[src/rtl/cam_mono_packer.sv]
// cam_mono_packer
// Converts a stream of RGB565 camera pixels into a 1-bit-per-pixel monochrome
// image and writes it into a frame buffer as packed words.
// Each pixel is reduced to 8-bit luma, compared against a threshold, and then
// shifted into a WORD_W-bit pack register. Completed words go out on a simple
// always-accept synchronous write port. Frames whose pixel count is not
// H_ACTIVE*V_ACTIVE are flagged as erroneous.
//
// Ports:
//   PCLK_cam     camera pixel clock; this is the only clock
//   rst_n        asynchronous active-low reset
//   pixel_data   RGB565 pixel {R[15:11], G[10:5], B[4:0]}
//   pixel_valid  pixel_data is valid this cycle
//   frame_done   one-cycle end-of-frame pulse
//   thresh       luma threshold; a pixel is set when luma >= thresh
//   wr_en        frame-buffer write strobe, one cycle per word
//   wr_addr      word address of the write
//   wr_data      packed bits; bit 0 is the earliest pixel of the word
//   frame_ready  one-cycle pulse after the last word of a frame has been issued
//   frame_err    qualified by frame_ready; 1 means a wrong pixel count
module cam_mono_packer #(
  parameter int H_ACTIVE = 640,
  parameter int V_ACTIVE = 480,
  parameter int WORD_W   = 16,
  parameter int ADDR_W   = 15
) (
  input  logic              PCLK_cam,
  input  logic              rst_n,
  input  logic [15:0]       pixel_data,
  input  logic              pixel_valid,
  input  logic              frame_done,
  input  logic [7:0]        thresh,
  output logic              wr_en,
  output logic [ADDR_W-1:0] wr_addr,
  output logic [WORD_W-1:0] wr_data,
  output logic              frame_ready,
  output logic              frame_err
);

  localparam int TOTAL = H_ACTIVE * V_ACTIVE;
  localparam int CNT_W = $clog2(TOTAL + 2);
  localparam int IDX_W = $clog2(WORD_W);
  localparam logic [CNT_W-1:0] TOTAL_C  = CNT_W'(TOTAL);
  localparam logic [IDX_W-1:0] LAST_IDX = IDX_W'(WORD_W - 1);

  typedef enum logic [1:0] {WAIT_SYNC, CAPTURE, FLUSH} state_t;

  state_t            state_reg, state_next;
  logic [1:0]        step_reg, step_next;
  logic              done_pend_reg, done_pend_next;
  logic              accept;
  logic              flush_word;
  logic              ready_pulse;
  logic              frame_clear;

  logic [CNT_W-1:0]  pix_cnt_reg;
  logic              s1_valid_reg;
  logic              s1_bit_reg;
  logic [WORD_W-1:0] pack_reg;
  logic [WORD_W-1:0] pack_next;
  logic [IDX_W-1:0]  idx_reg;
  // One bit wider than the address so that the count after the final word
  // of a full frame is representable.
  logic [ADDR_W:0]   word_cnt_reg;

  // ---------------------------------------------------------------------------
  // Luma: expand the components to 8 bits, then sum = 2R + 5G + B (max 2040).
  // ---------------------------------------------------------------------------
  logic [7:0]  r8, g8, b8;
  logic [10:0] sum;
  logic        pix_bit;

  assign r8  = {pixel_data[15:11], pixel_data[15:13]};
  assign g8  = {pixel_data[10:5],  pixel_data[10:9]};
  assign b8  = {pixel_data[4:0],   pixel_data[4:2]};
  assign sum = ({3'b000, r8} << 1) + ({3'b000, g8} << 2) + {3'b000, g8} + {3'b000, b8};

  // Y = sum[10:3]. The test Y >= thresh is the same as sum >= 8*thresh, so
  // the comparison works on the full sum and the truncation is implicit.
  assign pix_bit = (sum >= {thresh, 3'b000});

  // A pixel counts only while capturing. Pixels in WAIT_SYNC and FLUSH are
  // discarded.
  assign accept = pixel_valid && (state_reg == CAPTURE);

  // ---------------------------------------------------------------------------
  // Frame-control FSM
  // FLUSH step 0: the last pixel drains through the pack stage.
  // FLUSH step 1: emit the partial word if one is pending, otherwise end the frame.
  // FLUSH step 2: end the frame after the partial write.
  // ---------------------------------------------------------------------------
  always_ff @(posedge PCLK_cam or negedge rst_n) begin
    if (!rst_n) begin
      state_reg     <= WAIT_SYNC;
      step_reg      <= 2'd0;
      done_pend_reg <= 1'b0;
    end else begin
      state_reg     <= state_next;
      step_reg      <= step_next;
      done_pend_reg <= done_pend_next;
    end
  end

  always_comb begin
    state_next     = state_reg;
    step_next      = step_reg;
    done_pend_next = done_pend_reg;
    flush_word     = 1'b0;
    ready_pulse    = 1'b0;
    frame_clear    = 1'b0;
    case (state_reg)
      WAIT_SYNC: begin
        if (frame_done) begin
          state_next  = CAPTURE;
          frame_clear = 1'b1;
        end
      end
      CAPTURE: begin
        if (frame_done) begin
          state_next = FLUSH;
          step_next  = 2'd0;
        end
      end
      FLUSH: begin
        // A frame_done that arrives during a flush is remembered. It closes
        // an empty frame as soon as this flush completes.
        if (frame_done) begin
          done_pend_next = 1'b1;
        end
        case (step_reg)
          2'd0: step_next = 2'd1;
          2'd1: begin
            if (idx_reg != '0) begin
              flush_word = 1'b1;
              step_next  = 2'd2;
            end else begin
              ready_pulse = 1'b1;
            end
          end
          default: ready_pulse = 1'b1;
        endcase
        if (ready_pulse) begin
          frame_clear = 1'b1;
          step_next   = 2'd0;
          if (done_pend_reg || frame_done) begin
            state_next     = FLUSH;
            done_pend_next = 1'b0;
          end else begin
            state_next = CAPTURE;
          end
        end
      end
      default: state_next = WAIT_SYNC;
    endcase
  end

  // ---------------------------------------------------------------------------
  // Pixel counter. It saturates one past a full frame, so an overlong frame
  // stays distinguishable from an exact one.
  // ---------------------------------------------------------------------------
  always_ff @(posedge PCLK_cam or negedge rst_n) begin
    if (!rst_n) begin
      pix_cnt_reg <= '0;
    end else if (frame_clear) begin
      pix_cnt_reg <= '0;
    end else if (accept && (pix_cnt_reg <= TOTAL_C)) begin
      pix_cnt_reg <= pix_cnt_reg + 1'b1;
    end
  end

  // Stage 1: thresholded bit. Pixels beyond a full frame never reach the
  // packer, so the address cannot run past the frame.
  always_ff @(posedge PCLK_cam or negedge rst_n) begin
    if (!rst_n) begin
      s1_valid_reg <= 1'b0;
      s1_bit_reg   <= 1'b0;
    end else begin
      s1_valid_reg <= accept && (pix_cnt_reg < TOTAL_C);
      s1_bit_reg   <= pix_bit;
    end
  end

  // Place the incoming bit at the current index. All other bits are kept.
  generate
    for (genvar gi = 0; gi < WORD_W; gi++) begin : g_pack
      assign pack_next[gi] = (idx_reg == IDX_W'(gi)) ? s1_bit_reg : pack_reg[gi];
    end
  endgenerate

  // ---------------------------------------------------------------------------
  // Stage 2: pack register and write port
  // ---------------------------------------------------------------------------
  always_ff @(posedge PCLK_cam or negedge rst_n) begin
    if (!rst_n) begin
      pack_reg     <= '0;
      idx_reg      <= '0;
      word_cnt_reg <= '0;
      wr_en        <= 1'b0;
      wr_addr      <= '0;
      wr_data      <= '0;
      frame_ready  <= 1'b0;
      frame_err    <= 1'b0;
    end else begin
      wr_en       <= 1'b0;
      frame_ready <= 1'b0;
      frame_err   <= 1'b0;
      if (s1_valid_reg) begin
        if (idx_reg == LAST_IDX) begin
          wr_data      <= pack_next;
          wr_en        <= 1'b1;
          wr_addr      <= word_cnt_reg[ADDR_W-1:0];
          word_cnt_reg <= word_cnt_reg + 1'b1;
          pack_reg     <= '0;
          idx_reg      <= '0;
        end else begin
          pack_reg <= pack_next;
          idx_reg  <= idx_reg + 1'b1;
        end
      end else if (flush_word) begin
        // The pack register is cleared after every word, so the unused high
        // bits of a partial word are already zero.
        wr_data      <= pack_reg;
        wr_en        <= 1'b1;
        wr_addr      <= word_cnt_reg[ADDR_W-1:0];
        word_cnt_reg <= word_cnt_reg + 1'b1;
        pack_reg     <= '0;
        idx_reg      <= '0;
      end
      if (frame_clear) begin
        word_cnt_reg <= '0;
        wr_addr      <= '0;
      end
      if (ready_pulse) begin
        frame_ready <= 1'b1;
        frame_err   <= (pix_cnt_reg != TOTAL_C);
      end
    end
  end

endmodule

[config.mk]
export PLATFORM = ihp-sg13g2
export DESIGN_NAME = cam_mono_packer
export DESIGN_NICKNAME = d
export VERILOG_FILES = /design/src/rtl/cam_mono_packer.sv
export SDC_FILE = /design/constraint.sdc
export NUM_CORES = 1
export LEC_CHECK = 0
export ABC_AREA = 1
export BUFFER_PORTS_ARGS = -buffer_cell sg13g2_buf_2
export CAP_MARGIN = 10
export CORE_MARGIN = 35
export CORE_UTILIZATION = 40
export CTS_BUF_LIST = sg13g2_buf_8
export DETAILED_ROUTE_END_ITERATION = 12
export GPL_TIMING_DRIVEN = 0
export SLEW_MARGIN = 5
export SYNTH_ARGS = -nofsm -noshare
export SYNTH_HDL_FRONTEND = slang
export SYNTH_SLANG_ARGS = --single-unit
[constraint.sdc]
create_clock -name PCLK_cam -period 4.1 [get_ports PCLK_cam]
set_input_delay 0.41 -clock PCLK_cam [delete_from_list [all_inputs] [get_ports PCLK_cam]]
set_output_delay 0.41 -clock PCLK_cam [all_outputs]
set_load 0.01 [all_outputs]
After elaboration in Yosys (flattened, before gate mapping)
Cells that the tools add are included.
- $add $sub $neg: 6
- multiply operators: 0
- divide/modulo/power cells: 0
- magnitude comparators: 3
- equal/unequal tests: 26
- shift operators: 0
- mux-type cells: 63
- bitwise gates (word level): 0
- reduce and logical (&&, ||, !) cells: 16
- operators with widths (cell ; number):
    $mux 16 ; 10
    $mux 15 ; 4
    $mux 19 ; 2
    $eq 4x4->1 const B ; 8
    $mux 1 ; 32
    $add 11x8->11 ; 2
    $add 19x1->19 const B ; 1
    $le 19x19->1 const B ; 1
    $lt 19x19->1 const B ; 1
    $ne 19x19->1 const B ; 1
    $add 16x1->16 const B ; 1
    $eq 4x3->1 const B ; 4
    $mux 2 ; 7
    $mux 4 ; 3
    $add 9x10->11 ; 1
    $ge 11x11->1 ; 1
    $eq 4x2->1 const B ; 2
    $pmux 2 s2 ; 2
    $ne 2x2->1 const B ; 3
    $pmux 2 s3 ; 1
    $reduce_bool 2->1 ; 3
    $add 4x1->4 const B ; 1
    $eq 2x1->1 const B ; 2
    $eq 4x1->1 const B ; 1
    15 further kinds ; 20
- register bits: 96
- latch bits: 0
- bits in writable memories: 0
- bits in read-only memories: 0
- input port bits: 28
- output and inout bits: 34
- word-level logic and storage cells: 128
- memories: 0

Longest topological paths before layout
Gate-level depths: netlist (run 1).
- depth in word-level cells: 8
- mapped depth: 25
- depth with buffers taken out: 25

Least setup slack after synthesis (run 1)
No wires, ideal clock.
- path kind: input-to-reg
- from: in pixel_data[10]
- to: reg s1_bit_reg
- setup time: 0.120 ns
- data arrival time: 1.933 ns
- data required time: 3.980 ns
- setup slack: 2.048 ns
- stages on the path: 25
- buffers on the path: 1
- path through: buf_4 inv_2 nand2_1 a21oi_2 nand2b_1 nand2_1 nand2_1 nand3_1 o21ai_1 nand2_1 nand2_1 nand2_2 nand2_1 nand2_2 nand2_1 nand2_1 nand2_1 nand2_1 nand2_1 nand2_1 nand2_1 nand2b_1 nand2_1 nor2_1 nor2b_1
- longest elaborated chain between the ends: 4
- RTL lines (element ; line ; source):
    start, declared ; 29 ; input logic [15:0] pixel_data,
    $add 9x10->11 ; 76 ; assign sum = ({3'b000, r8} << 1) + ({3'b000, g8} << 2) + {3'b000, g8} + {3'b000, b8};
    $add 11x8->11 * (2 in a row) ; 76 ;
    $ge 11x11->1 * ; 80 ; assign pix_bit = (sum >= {thresh, 3'b000});
    named net pix_bit ; 71 ; logic pix_bit;
    end signal, assigned ; 179 ; s1_bit_reg <= pix_bit;
    end, declared ; 58 ; logic s1_bit_reg;
Mark *: on every way through the listed nets, which the timed path passes. The rest lies on a longest branch.
A chain may end at the register's enable or synchronous reset.

Worst setup path in the final report (run 1)
- from: reg state_reg[1]
- to: reg word_cnt_reg[14]
- longest elaborated chain between the ends: 4
- elaborated cells on any way between the ends: 8
- those cells by class: eq/ne (2); mux (3); reduce/logical (3)
- RTL lines (element ; line ; source):
    start, declared ; 48 ; state_t state_reg, state_next;
    start signal, assigned ; 98 ; state_reg <= state_next;
    $eq 2x2->1 / $logic_not 2->1 (equally long branches) ; 111 ; case (state_reg)
    $pmux 1 s2 / $mux 1 (equally long branches) ; 111 ;
    $ne 3x2->1 (no source line) / $reduce_bool 3->1 (equally long branches) ; n/a ;
    $reduce_and 2->1 (no source line) ; n/a ;
    end signal, assigned ; 212 ; word_cnt_reg <= word_cnt_reg + 1'b1;
    end signal, assigned ; 225 ; word_cnt_reg <= word_cnt_reg + 1'b1;
    end, declared ; 64 ; logic [ADDR_W:0] word_cnt_reg;
Parallel ways exist; a longest one is shown, timed or not.

==> impl_metrics.toml, run 1 <==
[pwr]
peakVddDrop_mv = 4.75
p_leak_nw = 832
power_mw = 2.84
p_per_area_nw_per_um2 = 264

[logic_synthesis]
synth-simple-area-share_pct = 27.8
yosysUniqueCellTypes = 33
ys_ff_latch = 95
synth-compound-area-share_pct = 10.8
synthTopCellsByCount = "128 x nand2_1, 95 x dfrbpq_1, 80 x inv_1, 75 x nor2_1, 59 x o21ai_1"
synthCells = 671
synth_seq_area_share_pct = 48.4
syn-num-nets = 699
synth_most_common_cell = "nand2_1"
netlist_top_cells_area = "dfrbpq_1 48%, nand2_1 9.7%, nor2_1 5.7%"
synth_area_um2 = 9620
synth_comb_area_leader = "simple AND/OR/NAND/NOR gates"
ys.flop_type = "dfrbpq_1"
yosysTopAreaCellShare_pct = 48.4
ys.warnings.count = 1
synth_top_area_cell = "dfrbpq_1"
synthXorXnorAreaFrac_pct = 4.38
syn-mean-instance-area_um2 = 14.3
synth.area.mux_share_pct = 1.89

[die]
dieArea_um2 = 50600
initial_utilization_pct = 41.1
die_w_um = 225
num_rows = 40
die_y_um = 225
tapCellCount = 0
num_io_pins = 62
core_area_um2 = 23400

[critical_path]
cp-startpoint = "state_reg[1]"
startpoint_type = "register"
worstSetupPathType = "reg2reg"
path_max_fanout = 8
reg2reg_from = "state_reg[1]"
cp.required_ns = 4.20
critPathCaptureType = "register"
arrival_ns = 2.71

[clocking]
path_clk_slew_ns = 0.03
clock_path_buffers = 2
cts_setup_buffers = 0
clk_latency_ns = 0.23
clkSinkCount = 95
cts_resized = 0
htreeDepth = 4
root_buffer = "buf_8"
postCtsHoldBufs = 0
cts_tree = "done"
cts_made_buffers = 17

[timing]
drv_fanout = 1
hold_violations = 0
setup_viol = 0
hold_slack_ns = 0.275
tightestPinTransition_ns = 0.287
layout_setup_ws_ns = 1.50
finalClockSkew_ns = 0.00561
period_share_pct = 63.4
final.min_clock_period_ns = 2.60
relSlewSlack_pct = 88.6
slew_violations = 0
rsz0062_at_grt = "no"
finalSetupTns_ns = 0
max_freq_mhz = 384

[run_status]
failed_checks = "fanout limit"
status = "complete, but fails checks"

[grt]
grt_max_degree = 17
antenna_found_initial = 0
grtUsageTotal_pct = 4.58
grt_pass1_wl_um = 28000
grt_pass1_vias = 4583
globalRouteOverflowTotal = 0

[detailed_routing]
route.detailed.drc = 0
dr.pass1.iters = 4
drt-vias-per-instance = 5.78
detail_route.wl_per_cell_um = 22.5
via_count = 4494
finalWirelength_um = 17500
first_iter_violations = 141
ant_nets = 0

[hold_path]
hp-class = "reg2reg"
hold_path.startpoint = "pack_reg[15]"

[final_layout]
n_antenna_cell = 0
largest_reg_flops = 19
num-fill-cells = 1424
final_nets = 807
drive_gt1_share_pct = 15.4
area_growth_pct = 12.1

[job]
max_cap_viol_count = 0

[placed_design]
post-dp-hpwl_um = 14200
io_buffers = 59
finalWeightedCongestion = 0.516
place_ws_ns = 1.53
==> layout make-up <==
cell class	instances	area [µm²]	share of cell area (%)
Inverter	85	483	4.48
Sequential cell	95	4650	43.2
Multi-Input combinational cell	473	4310	40.0
Buffer	18	172	1.60
Timing Repair Buffer	89	753	6.99
Clock inverter	1	5.44	0.0505
Clock buffer	17	401	3.72
==> critical path, stage by stage (launching register included) <==
cell and delay [ns]:
dfrbpq_1 0.22, inv_4 0.05, nor2_2 0.08, inv_2 0.05, nor2_2 0.06, nand3_1 0.13
nand2_2 0.15, inv_4 0.05, nor2_2 0.06, buf_8 0.09, buf_1 0.20, nand2_2 0.13
nor2_2 0.12, nand2_2 0.07, nor2_2 0.09, nand2_2 0.07, nor2_2 0.10, nand2_2 0.08
nor2_2 0.09, nand2_2 0.07, nor2_2 0.09, nand2_2 0.07, nor2_2 0.09, nand2_2 0.08
nor3_1 0.14, nor3_2 0.07
==> logic make-up after synthesis <==
kind of cell,after synthesis
AO/OA/AOI/OAI,111
multiplexers,10
XOR/XNOR,29
AND/OR/NAND/NOR,323
flip-flops,95
buffers and inverters,103
==> worst paths after layout <==
path	slack (ns)	to	depth (start not counted)
min	0.27	pack_reg[15]	1
max	1.50	word_cnt_reg[14]	25
min reg2reg	0.27	pack_reg[15]	1
max in group asynchronous	3.07	pix_cnt_reg[15]	4
min in group asynchronous	0.56	wr_data[13]	2
max reg2reg	1.50	word_cnt_reg[14]	25
==> per-stage QoR <==
stage	utilization (%)	instances	area (µm²)
2_1_floorplan	-	671	9620
3_3_place_gp	43.4	730	10200
3_5_place_dp	44.4	760	10400
4_1_cts	46.1	778	10800
5_1_grt	46.1	778	10800
6_report	46.1	778	10800
==> cells in the final DEF, fill, tap and decap left out, drive strengths merged <==
master	n
nor4	2
nand4	1
buf	124
a221oi	1
or2	1
xnor2	26
inv	86
nor3	34
dfrbpq	95
a21oi	48
nor2	87
mux2	10
and3	1
a21o	3
xor2	3
and2	1
nor2b	12
nand2	144
nand3b	4
or4	1
o21ai	59
nand2b	7
nand3	28
==> power by group <==
group | internal (mW) | switching (mW) | total, mW
Clock | 0.302 | 0.219 | 0.522
Sequential | 1.48 | 0.0663 | 1.55
Combinational | 0.290 | 0.484 | 0.774
Total | 2.07 | 0.770 | 2.84
==> routing by layer <==
layer / vias up / wire length (µm) / track usage, %
Metal4: 0 / 194 / 0
Metal5: - / 0 / 0
Metal1: 2444 / - / -
Metal2: 2005 / 9700 / 11.3
Metal3: 45 / 7620 / 7.37
Note: power is estimated with default switching activity, not from simulation.
==> inputs of run 2 (changes only) <==
--- a/config.mk
+++ b/config.mk
@@ -5,7 +5,7 @@
 export SDC_FILE = /design/constraint.sdc
 export NUM_CORES = 1
 export LEC_CHECK = 0
-export ABC_AREA = 1
+export ABC_AREA = 0
 export BUFFER_PORTS_ARGS = -buffer_cell sg13g2_buf_2
 export CAP_MARGIN = 10
 export CORE_MARGIN = 35
==> constraint.sdc (replaced) <==
create_clock -name PCLK_cam -period 2.4 [get_ports PCLK_cam]
set_input_delay 0.24 -clock PCLK_cam [delete_from_list [all_inputs] [get_ports PCLK_cam]]
set_output_delay 0.24 -clock PCLK_cam [all_outputs]
set_load 0.01 [all_outputs]
==> run 2 against run 1 <==
  * The run still ends with fanout limit unresolved
  * Final cell count is 11% higher
  * Sequential power is 61% higher
  * Design area is 12% higher
  * Via count is 14% higher
  * Clock power is 71% higher
  * Clock skew is 0.0013 ns lower
  * Routed wire length is 16% higher
  * Area after synthesis is 9.8% higher
  * Register-to-register slack worse by 1.3 ns
  * Worst setup slack worse by 1.4 ns
  * Highest routed layer unchanged
==> impl_metrics.toml, run 2 <==
[die]
num_io_pins = 62
dieArea_um2 = 54100
tapCellCount = 0
num_rows = 42
initial_utilization_pct = 41.0
die_y_um = 232
die_w_um = 232
core_area_um2 = 25800

[pwr]
power_switching_mw = 1.25
peakVddDrop_mv = 8.07
p_leak_nw = 902
seqPwrFrac_pct = 53.1
p_per_area_nw_per_um2 = 388
switching_share_pct = 26.7
intPower_mw = 3.44
power_frac_comb_pct = 27.8
clkPwrFrac_pct = 19.0

[clocking]
path_clk_slew_ns = 0.03
root_buffer = "buf_8"
clk_latency_ns = 0.23
postCtsHoldBufs = 0
cts_made_buffers = 17
htreeDepth = 4
clock_path_buffers = 2
cts_tree = "done"
clkSinkCount = 95

[final_layout]
n_antenna_cell = 0
area_growth_pct = 14.7
final_cell_area_um2 = 12100
largest_reg_flops = 19
mostFrequentLayoutCell = "nand2_1"
final_nets = 891
mostFrequentLayoutCells = "98 x nand2_1, 95 x dfrbpq_1, 92 x buf_1"
drive_gt1_share_pct = 12.9
final_cells = 862

[timing]
layout_setup_ws_ns = 0.0537
tightestPinTransition_ns = 0.295
slew_violations = 0
final.min_clock_period_ns = 2.35
hold_violations = 0
setup_viol = 0
relSlewSlack_pct = 88.2
max_freq_mhz = 426
hold_slack_ns = 0.169
period_share_pct = 97.8
rsz0062_at_grt = "yes"
finalClockSkew_ns = 0.00428
drv_fanout = 1

[logic_synthesis]
synth_most_common_cell = "nand2_1"
synth_area_um2 = 10600
ys_ff_latch = 95
ys.flop_type = "dfrbpq_1"
synth_comb_area_leader = "simple AND/OR/NAND/NOR gates"
synth_seq_area_share_pct = 44.1
synth-compound-area-share_pct = 16.2
yosysUniqueCellTypes = 33
synth.area.mux_share_pct = 1.72
synth-simple-area-share_pct = 23.2
synthXorXnorAreaFrac_pct = 8.93
synthCells = 723
yosysTopAreaCellShare_pct = 44.1
syn-mean-instance-area_um2 = 14.6
netlist_top_cells_area = "dfrbpq_1 44%, o21ai_1 7.4%, nand2_1 6.8%"
syn-num-nets = 751
synth_top_area_cell = "dfrbpq_1"
ys.warnings.count = 1
synthTopCellsByCount = "99 x nand2_1, 95 x dfrbpq_1, 86 x o21ai_1, 78 x nor2_1, 54 x a21oi_1"

[grt]
grt_pass1_wl_um = 32100
antenna_found_initial = 0
grtUsageTotal_pct = 4.88
grt_pass1_vias = 5234
globalRouteOverflowTotal = 0
grt_max_degree = 17

[detailed_routing]
first_iter_violations = 252
finalWirelength_um = 20300
drt-vias-per-instance = 5.93
via_count = 5110
ant_nets = 0
detail_route.wl_per_cell_um = 23.5
dr.pass1.iters = 4
route.detailed.drc = 0

[placed_design]
place_ws_ns = -0.465
finalWeightedCongestion = 0.495
io_buffers = 52
place_inst = 821
post-dp-hpwl_um = 15900
placed_area_um2 = 11400

[critical_path]
startpoint_type = "input port"
worstSetupPathType = "in2reg"
cp.required_ns = 2.50
ff2ff_setup_slack_ns = 0.15
path_max_fanout = 5
arrival_ns = 2.45
critPathCaptureType = "register"

[hold_path]
hp-class = "in2reg"

[job]
max_cap_viol_count = 0

[run_status]
status = "complete, but fails checks"
failed_checks = "fanout limit"
[run 2: changes by cell type after synthesis, moves of 19 or more]
cell and change:
a22oi_1 +22, buf_1 +19, inv_1 -47, nand2_1 -29, nor3_1 -19, o21ai_1 +27, xnor2_1 +19
[run 2: area by class of cell]
type,instances,area (µm²)
buffer,48,448
clock buffer,17,401
clock inverter,1,5.44
fill,1583,13600
inverter,33,185
multi-input combinational,547,5360
sequential,95,4650
timing repair buffer,121,1070
[run 2: stage by stage]
stage / utilization (%) / TNS [ns] / power (mW)
floorplan: - / 0 / 3.35
global placement: 42.8 / -0.445 / 3.68
detailed placement: 44.1 / -1.49 / 3.76
CTS: 46.0 / 0 / 4.68
global route: 47.0 / -0.0856 / 4.95
finish: 47.0 / 0 / 4.70
[run 2: worst paths after layout]
kind / from / end / depth (start not counted)
max: pixel_data[4] / s1_bit_reg / 17
min: thresh[7] / s1_bit_reg / 2
max reg2reg: idx_reg[3] / word_cnt_reg[14] / 19
min reg2reg: pack_reg[15] / pack_reg[15] / 1
max in group asynchronous: rst_n / step_reg[0] / 4
min in group asynchronous: rst_n / wr_data[6] / 3
[run 2: what timing repair did]
item	in CTS	in global routing
pin swaps	4	19
resized for setup	9	25
setup buffers	5	18
endpoints found under the hold margin	0	0
setup endpoints to repair	7	17
[run 2: power by group through the flow]
| stage | Clock (mW) | Combinational (mW) | Sequential (mW) |
|---|---|---|---|
| 2_1_floorplan | 0 | 0.840 | 2.51 |
| 4_1_cts | 0.915 | 1.27 | 2.49 |
| 3_5_place_dp | 0 | 1.25 | 2.52 |
| 5_1_grt | 0.977 | 1.46 | 2.51 |
| 3_3_place_gp | 0 | 1.17 | 2.51 |
| 6_report | 0.895 | 1.31 | 2.50 |
[run 2: critical path, cell delays in order]
cell     delay [ns]
buf_16         0.05
xor2_1         0.18
xnor2_1        0.18
mux2_1         0.20
o21ai_1        0.13
o21ai_1        0.11
buf_1          0.10
a22oi_1        0.08
buf_2          0.12
mux2_1         0.17
or4_1          0.18
o21ai_1        0.16
nand3_1        0.12
a22oi_1        0.16
nand3_1        0.11
a22oi_1        0.10
a21oi_1        0.05
[run 2: cell families after synthesis]
| kind of cell | Yosys count |
|---|---|
| AO/OA/AOI/OAI | 177 |
| XOR/XNOR | 65 |
| buffers and inverters | 81 |
| flip-flops | 95 |
| multiplexers | 10 |
| AND/OR/NAND/NOR | 295 |
[run 2: layer usage]
metal,wire (µm),GRT usage (%),vias to the layer above
Metal1,-,-,2788
Metal2,11100,12.4,2256
Metal3,8770,7.65,66
Metal4,340,0,0
Metal5,0,0,-
==> inputs of run 3 (changes only) <==
--- a/config.mk
+++ b/config.mk
@@ -5,7 +5,7 @@
 export SDC_FILE = /design/constraint.sdc
 export NUM_CORES = 1
 export LEC_CHECK = 0
-export ABC_AREA = 0
+export ABC_AREA = 1
 export BUFFER_PORTS_ARGS = -buffer_cell sg13g2_buf_2
 export CAP_MARGIN = 10
 export CORE_MARGIN = 35
@@ -17,3 +17,4 @@
 export SYNTH_ARGS = -nofsm -noshare
 export SYNTH_HDL_FRONTEND = slang
 export SYNTH_SLANG_ARGS = --single-unit
+export TNS_END_PERCENT = 20
==> run 3 against run 2 <==
  * The flow still finishes with violations (fanout limit)
  * Largest power group unchanged
  * Critical endpoint is now word_cnt_reg[14]
  * Routed wire length shrank 12%
  * Utilization is essentially flat
  * Non-clock buffer count fell by 42
==> impl_metrics.toml, run 3 (synthesized netlist as in run 1, its figures left out) <==
[run_status]
status = "complete, but fails checks"
failed_checks = "fanout limit"

[timing]
relSlewSlack_pct = 88.4
max_freq_mhz = 436
hold_violations = 0
final.min_clock_period_ns = 2.29
tightestPinTransition_ns = 0.290
hold_slack_ns = 0.245
drv_fanout = 1
slew_violations = 0
layout_setup_ws_ns = 0.108
setup_viol = 0
finalClockSkew_ns = 0.00632
rsz0062_at_grt = "yes"
period_share_pct = 95.5

[placed_design]
place_inst = 760
io_buffers = 59
post-dp-hpwl_um = 14200
placed_area_um2 = 10400
place_ws_ns = -0.167
finalWeightedCongestion = 0.516

[pwr]
intPower_mw = 3.59
power_mw = 4.92
power_frac_comb_pct = 28.1
switching_share_pct = 27.1
clkPwrFrac_pct = 18.1
seqPwrFrac_pct = 53.8
p_leak_nw = 822
power_switching_mw = 1.33
p_per_area_nw_per_um2 = 448
peakVddDrop_mv = 8.70

[grt]
grt_pass1_vias = 4582
grtUsageTotal_pct = 4.58
globalRouteOverflowTotal = 0
grt_max_degree = 17
antenna_found_initial = 0
grt_pass1_wl_um = 28000

[final_layout]
final_nets = 827
area_growth_pct = 14.4
largest_reg_flops = 19
final_cell_area_um2 = 11000
num-fill-cells = 1406
mostFrequentLayoutCell = "nand2_1"
final_cells = 798
n_antenna_cell = 0
mostFrequentLayoutCells = "127 x nand2_1, 93 x dfrbpq_1, 81 x inv_1"
drive_gt1_share_pct = 16.3

[clocking]
cts_tree = "done"
root_buffer = "buf_8"
postCtsHoldBufs = 0
clock_path_buffers = 2
path_clk_slew_ns = 0.03
htreeDepth = 4
clkSinkCount = 95
cts_made_buffers = 17
clk_latency_ns = 0.23

[die]
initial_utilization_pct = 41.1
core_area_um2 = 23400
tapCellCount = 0
dieArea_um2 = 50600
num_io_pins = 62
die_y_um = 225
num_rows = 40
die_w_um = 225

[detailed_routing]
metal2_length_um = 9770
dr.pass1.iters = 4
route.detailed.drc = 0
finalWirelength_um = 17800
via_count = 4568
drt-vias-per-instance = 5.72
first_iter_violations = 161
detail_route.wl_per_cell_um = 22.3
wl_metal4_um = 335
wl_metal3_um = 7700
ant_nets = 0

[critical_path]
worstSetupPathType = "reg2reg"
path_max_fanout = 8
startpoint_type = "register"
critPathCaptureType = "register"
cp_top_family = "simple AND/OR/NAND/NOR gates"
path_buf_inv = 5
cp.required_ns = 2.50
arrival_ns = 2.39
crit_slowest_cell = "dfrbpq_2"
max_stage_delay_ns = 0.20
cp_common_cell = "nor2_2"

[hold_path]
hp-class = "in2reg"

[job]
max_cap_viol_count = 0
-- run 3: cell types whose count changed in the layout (fill, tap and decap cells not counted), sizes merged, moves of 9 or more --
cell / change
inv: +52
nand2: +45
buf: -42
o21ai: -27
a22oi: -22
nor3: +22
xnor2: -19
and2: -17
xor2: -17
nor2: +9
-- run 3: power by group through the flow --
stage | sequential (mW) | clock (mW) | combinational, mW
after floorplan | 2.66 | 0 | 0.895
after global placement | 2.66 | 0 | 1.25
after detailed placement | 2.66 | 0 | 1.34
after CTS | 2.64 | 0.912 | 1.35
after global routing | 2.67 | 0.966 | 1.56
final | 2.65 | 0.894 | 1.38
-- run 3: timing repair --
item | in CTS | in global routing
pin swaps | 0 | 12
gates resized for setup | 3 | 10
setup buffers | 2 | 18
endpoints found under the setup margin | 4 | 6
-- run 3: through the flow --
| step | utilization (%) | TNS, ns |
|---|---|---|
| finish | 47.1 | 0 |
| global route | 47.1 | -0.121 |
| CTS | 46.2 | 0 |
| detailed placement | 44.4 | -0.355 |
| global placement | 43.4 | 0 |
| floorplan | - | 0 |
-- run 3: worst paths after layout --
check	startpoint	slack, ns	depth (start not counted)	to
worst min-delay path	frame_done	0.25	4	state_reg[0]
max in group asynchronous	rst_n	1.56	4	pix_cnt_reg[15]
worst min register to register	pack_reg[15]	0.28	1	pack_reg[15]
worst max-delay path	state_reg[1]	0.11	26	word_cnt_reg[14]
min in group asynchronous	rst_n	0.38	2	wr_data[13]
worst max register to register	state_reg[1]	0.11	26	word_cnt_reg[14]
-- run 3: cell type report --
class                           count  area [µm²]  area share (%)
Sequential cell                    95        4660            42.3
Multi-Input combinational cell    473        4350            39.5
Timing Repair Buffer              109         936            8.51
Inverter                           85         483            4.39
Clock buffer                       17         401            3.64
Buffer                             18         172            1.57
Clock inverter                      1        5.44          0.0495
-- run 3: worst min-delay path: stages --
cell and delay [ns]:
buf_2 0.07, inv_1 0.04, nand3_1 0.04, nand2_1 0.05
-- run 3: routing by layer --
layer | up-vias | share of wire (%) | track usage [%]
Metal1 | 2482 | - | -
Metal2 | 2017 | 55 | 11.4
Metal4 | 0 | 1.9 | 0
Metal5 | - | 0 | 0
Metal3 | 69 | 43 | 7.36
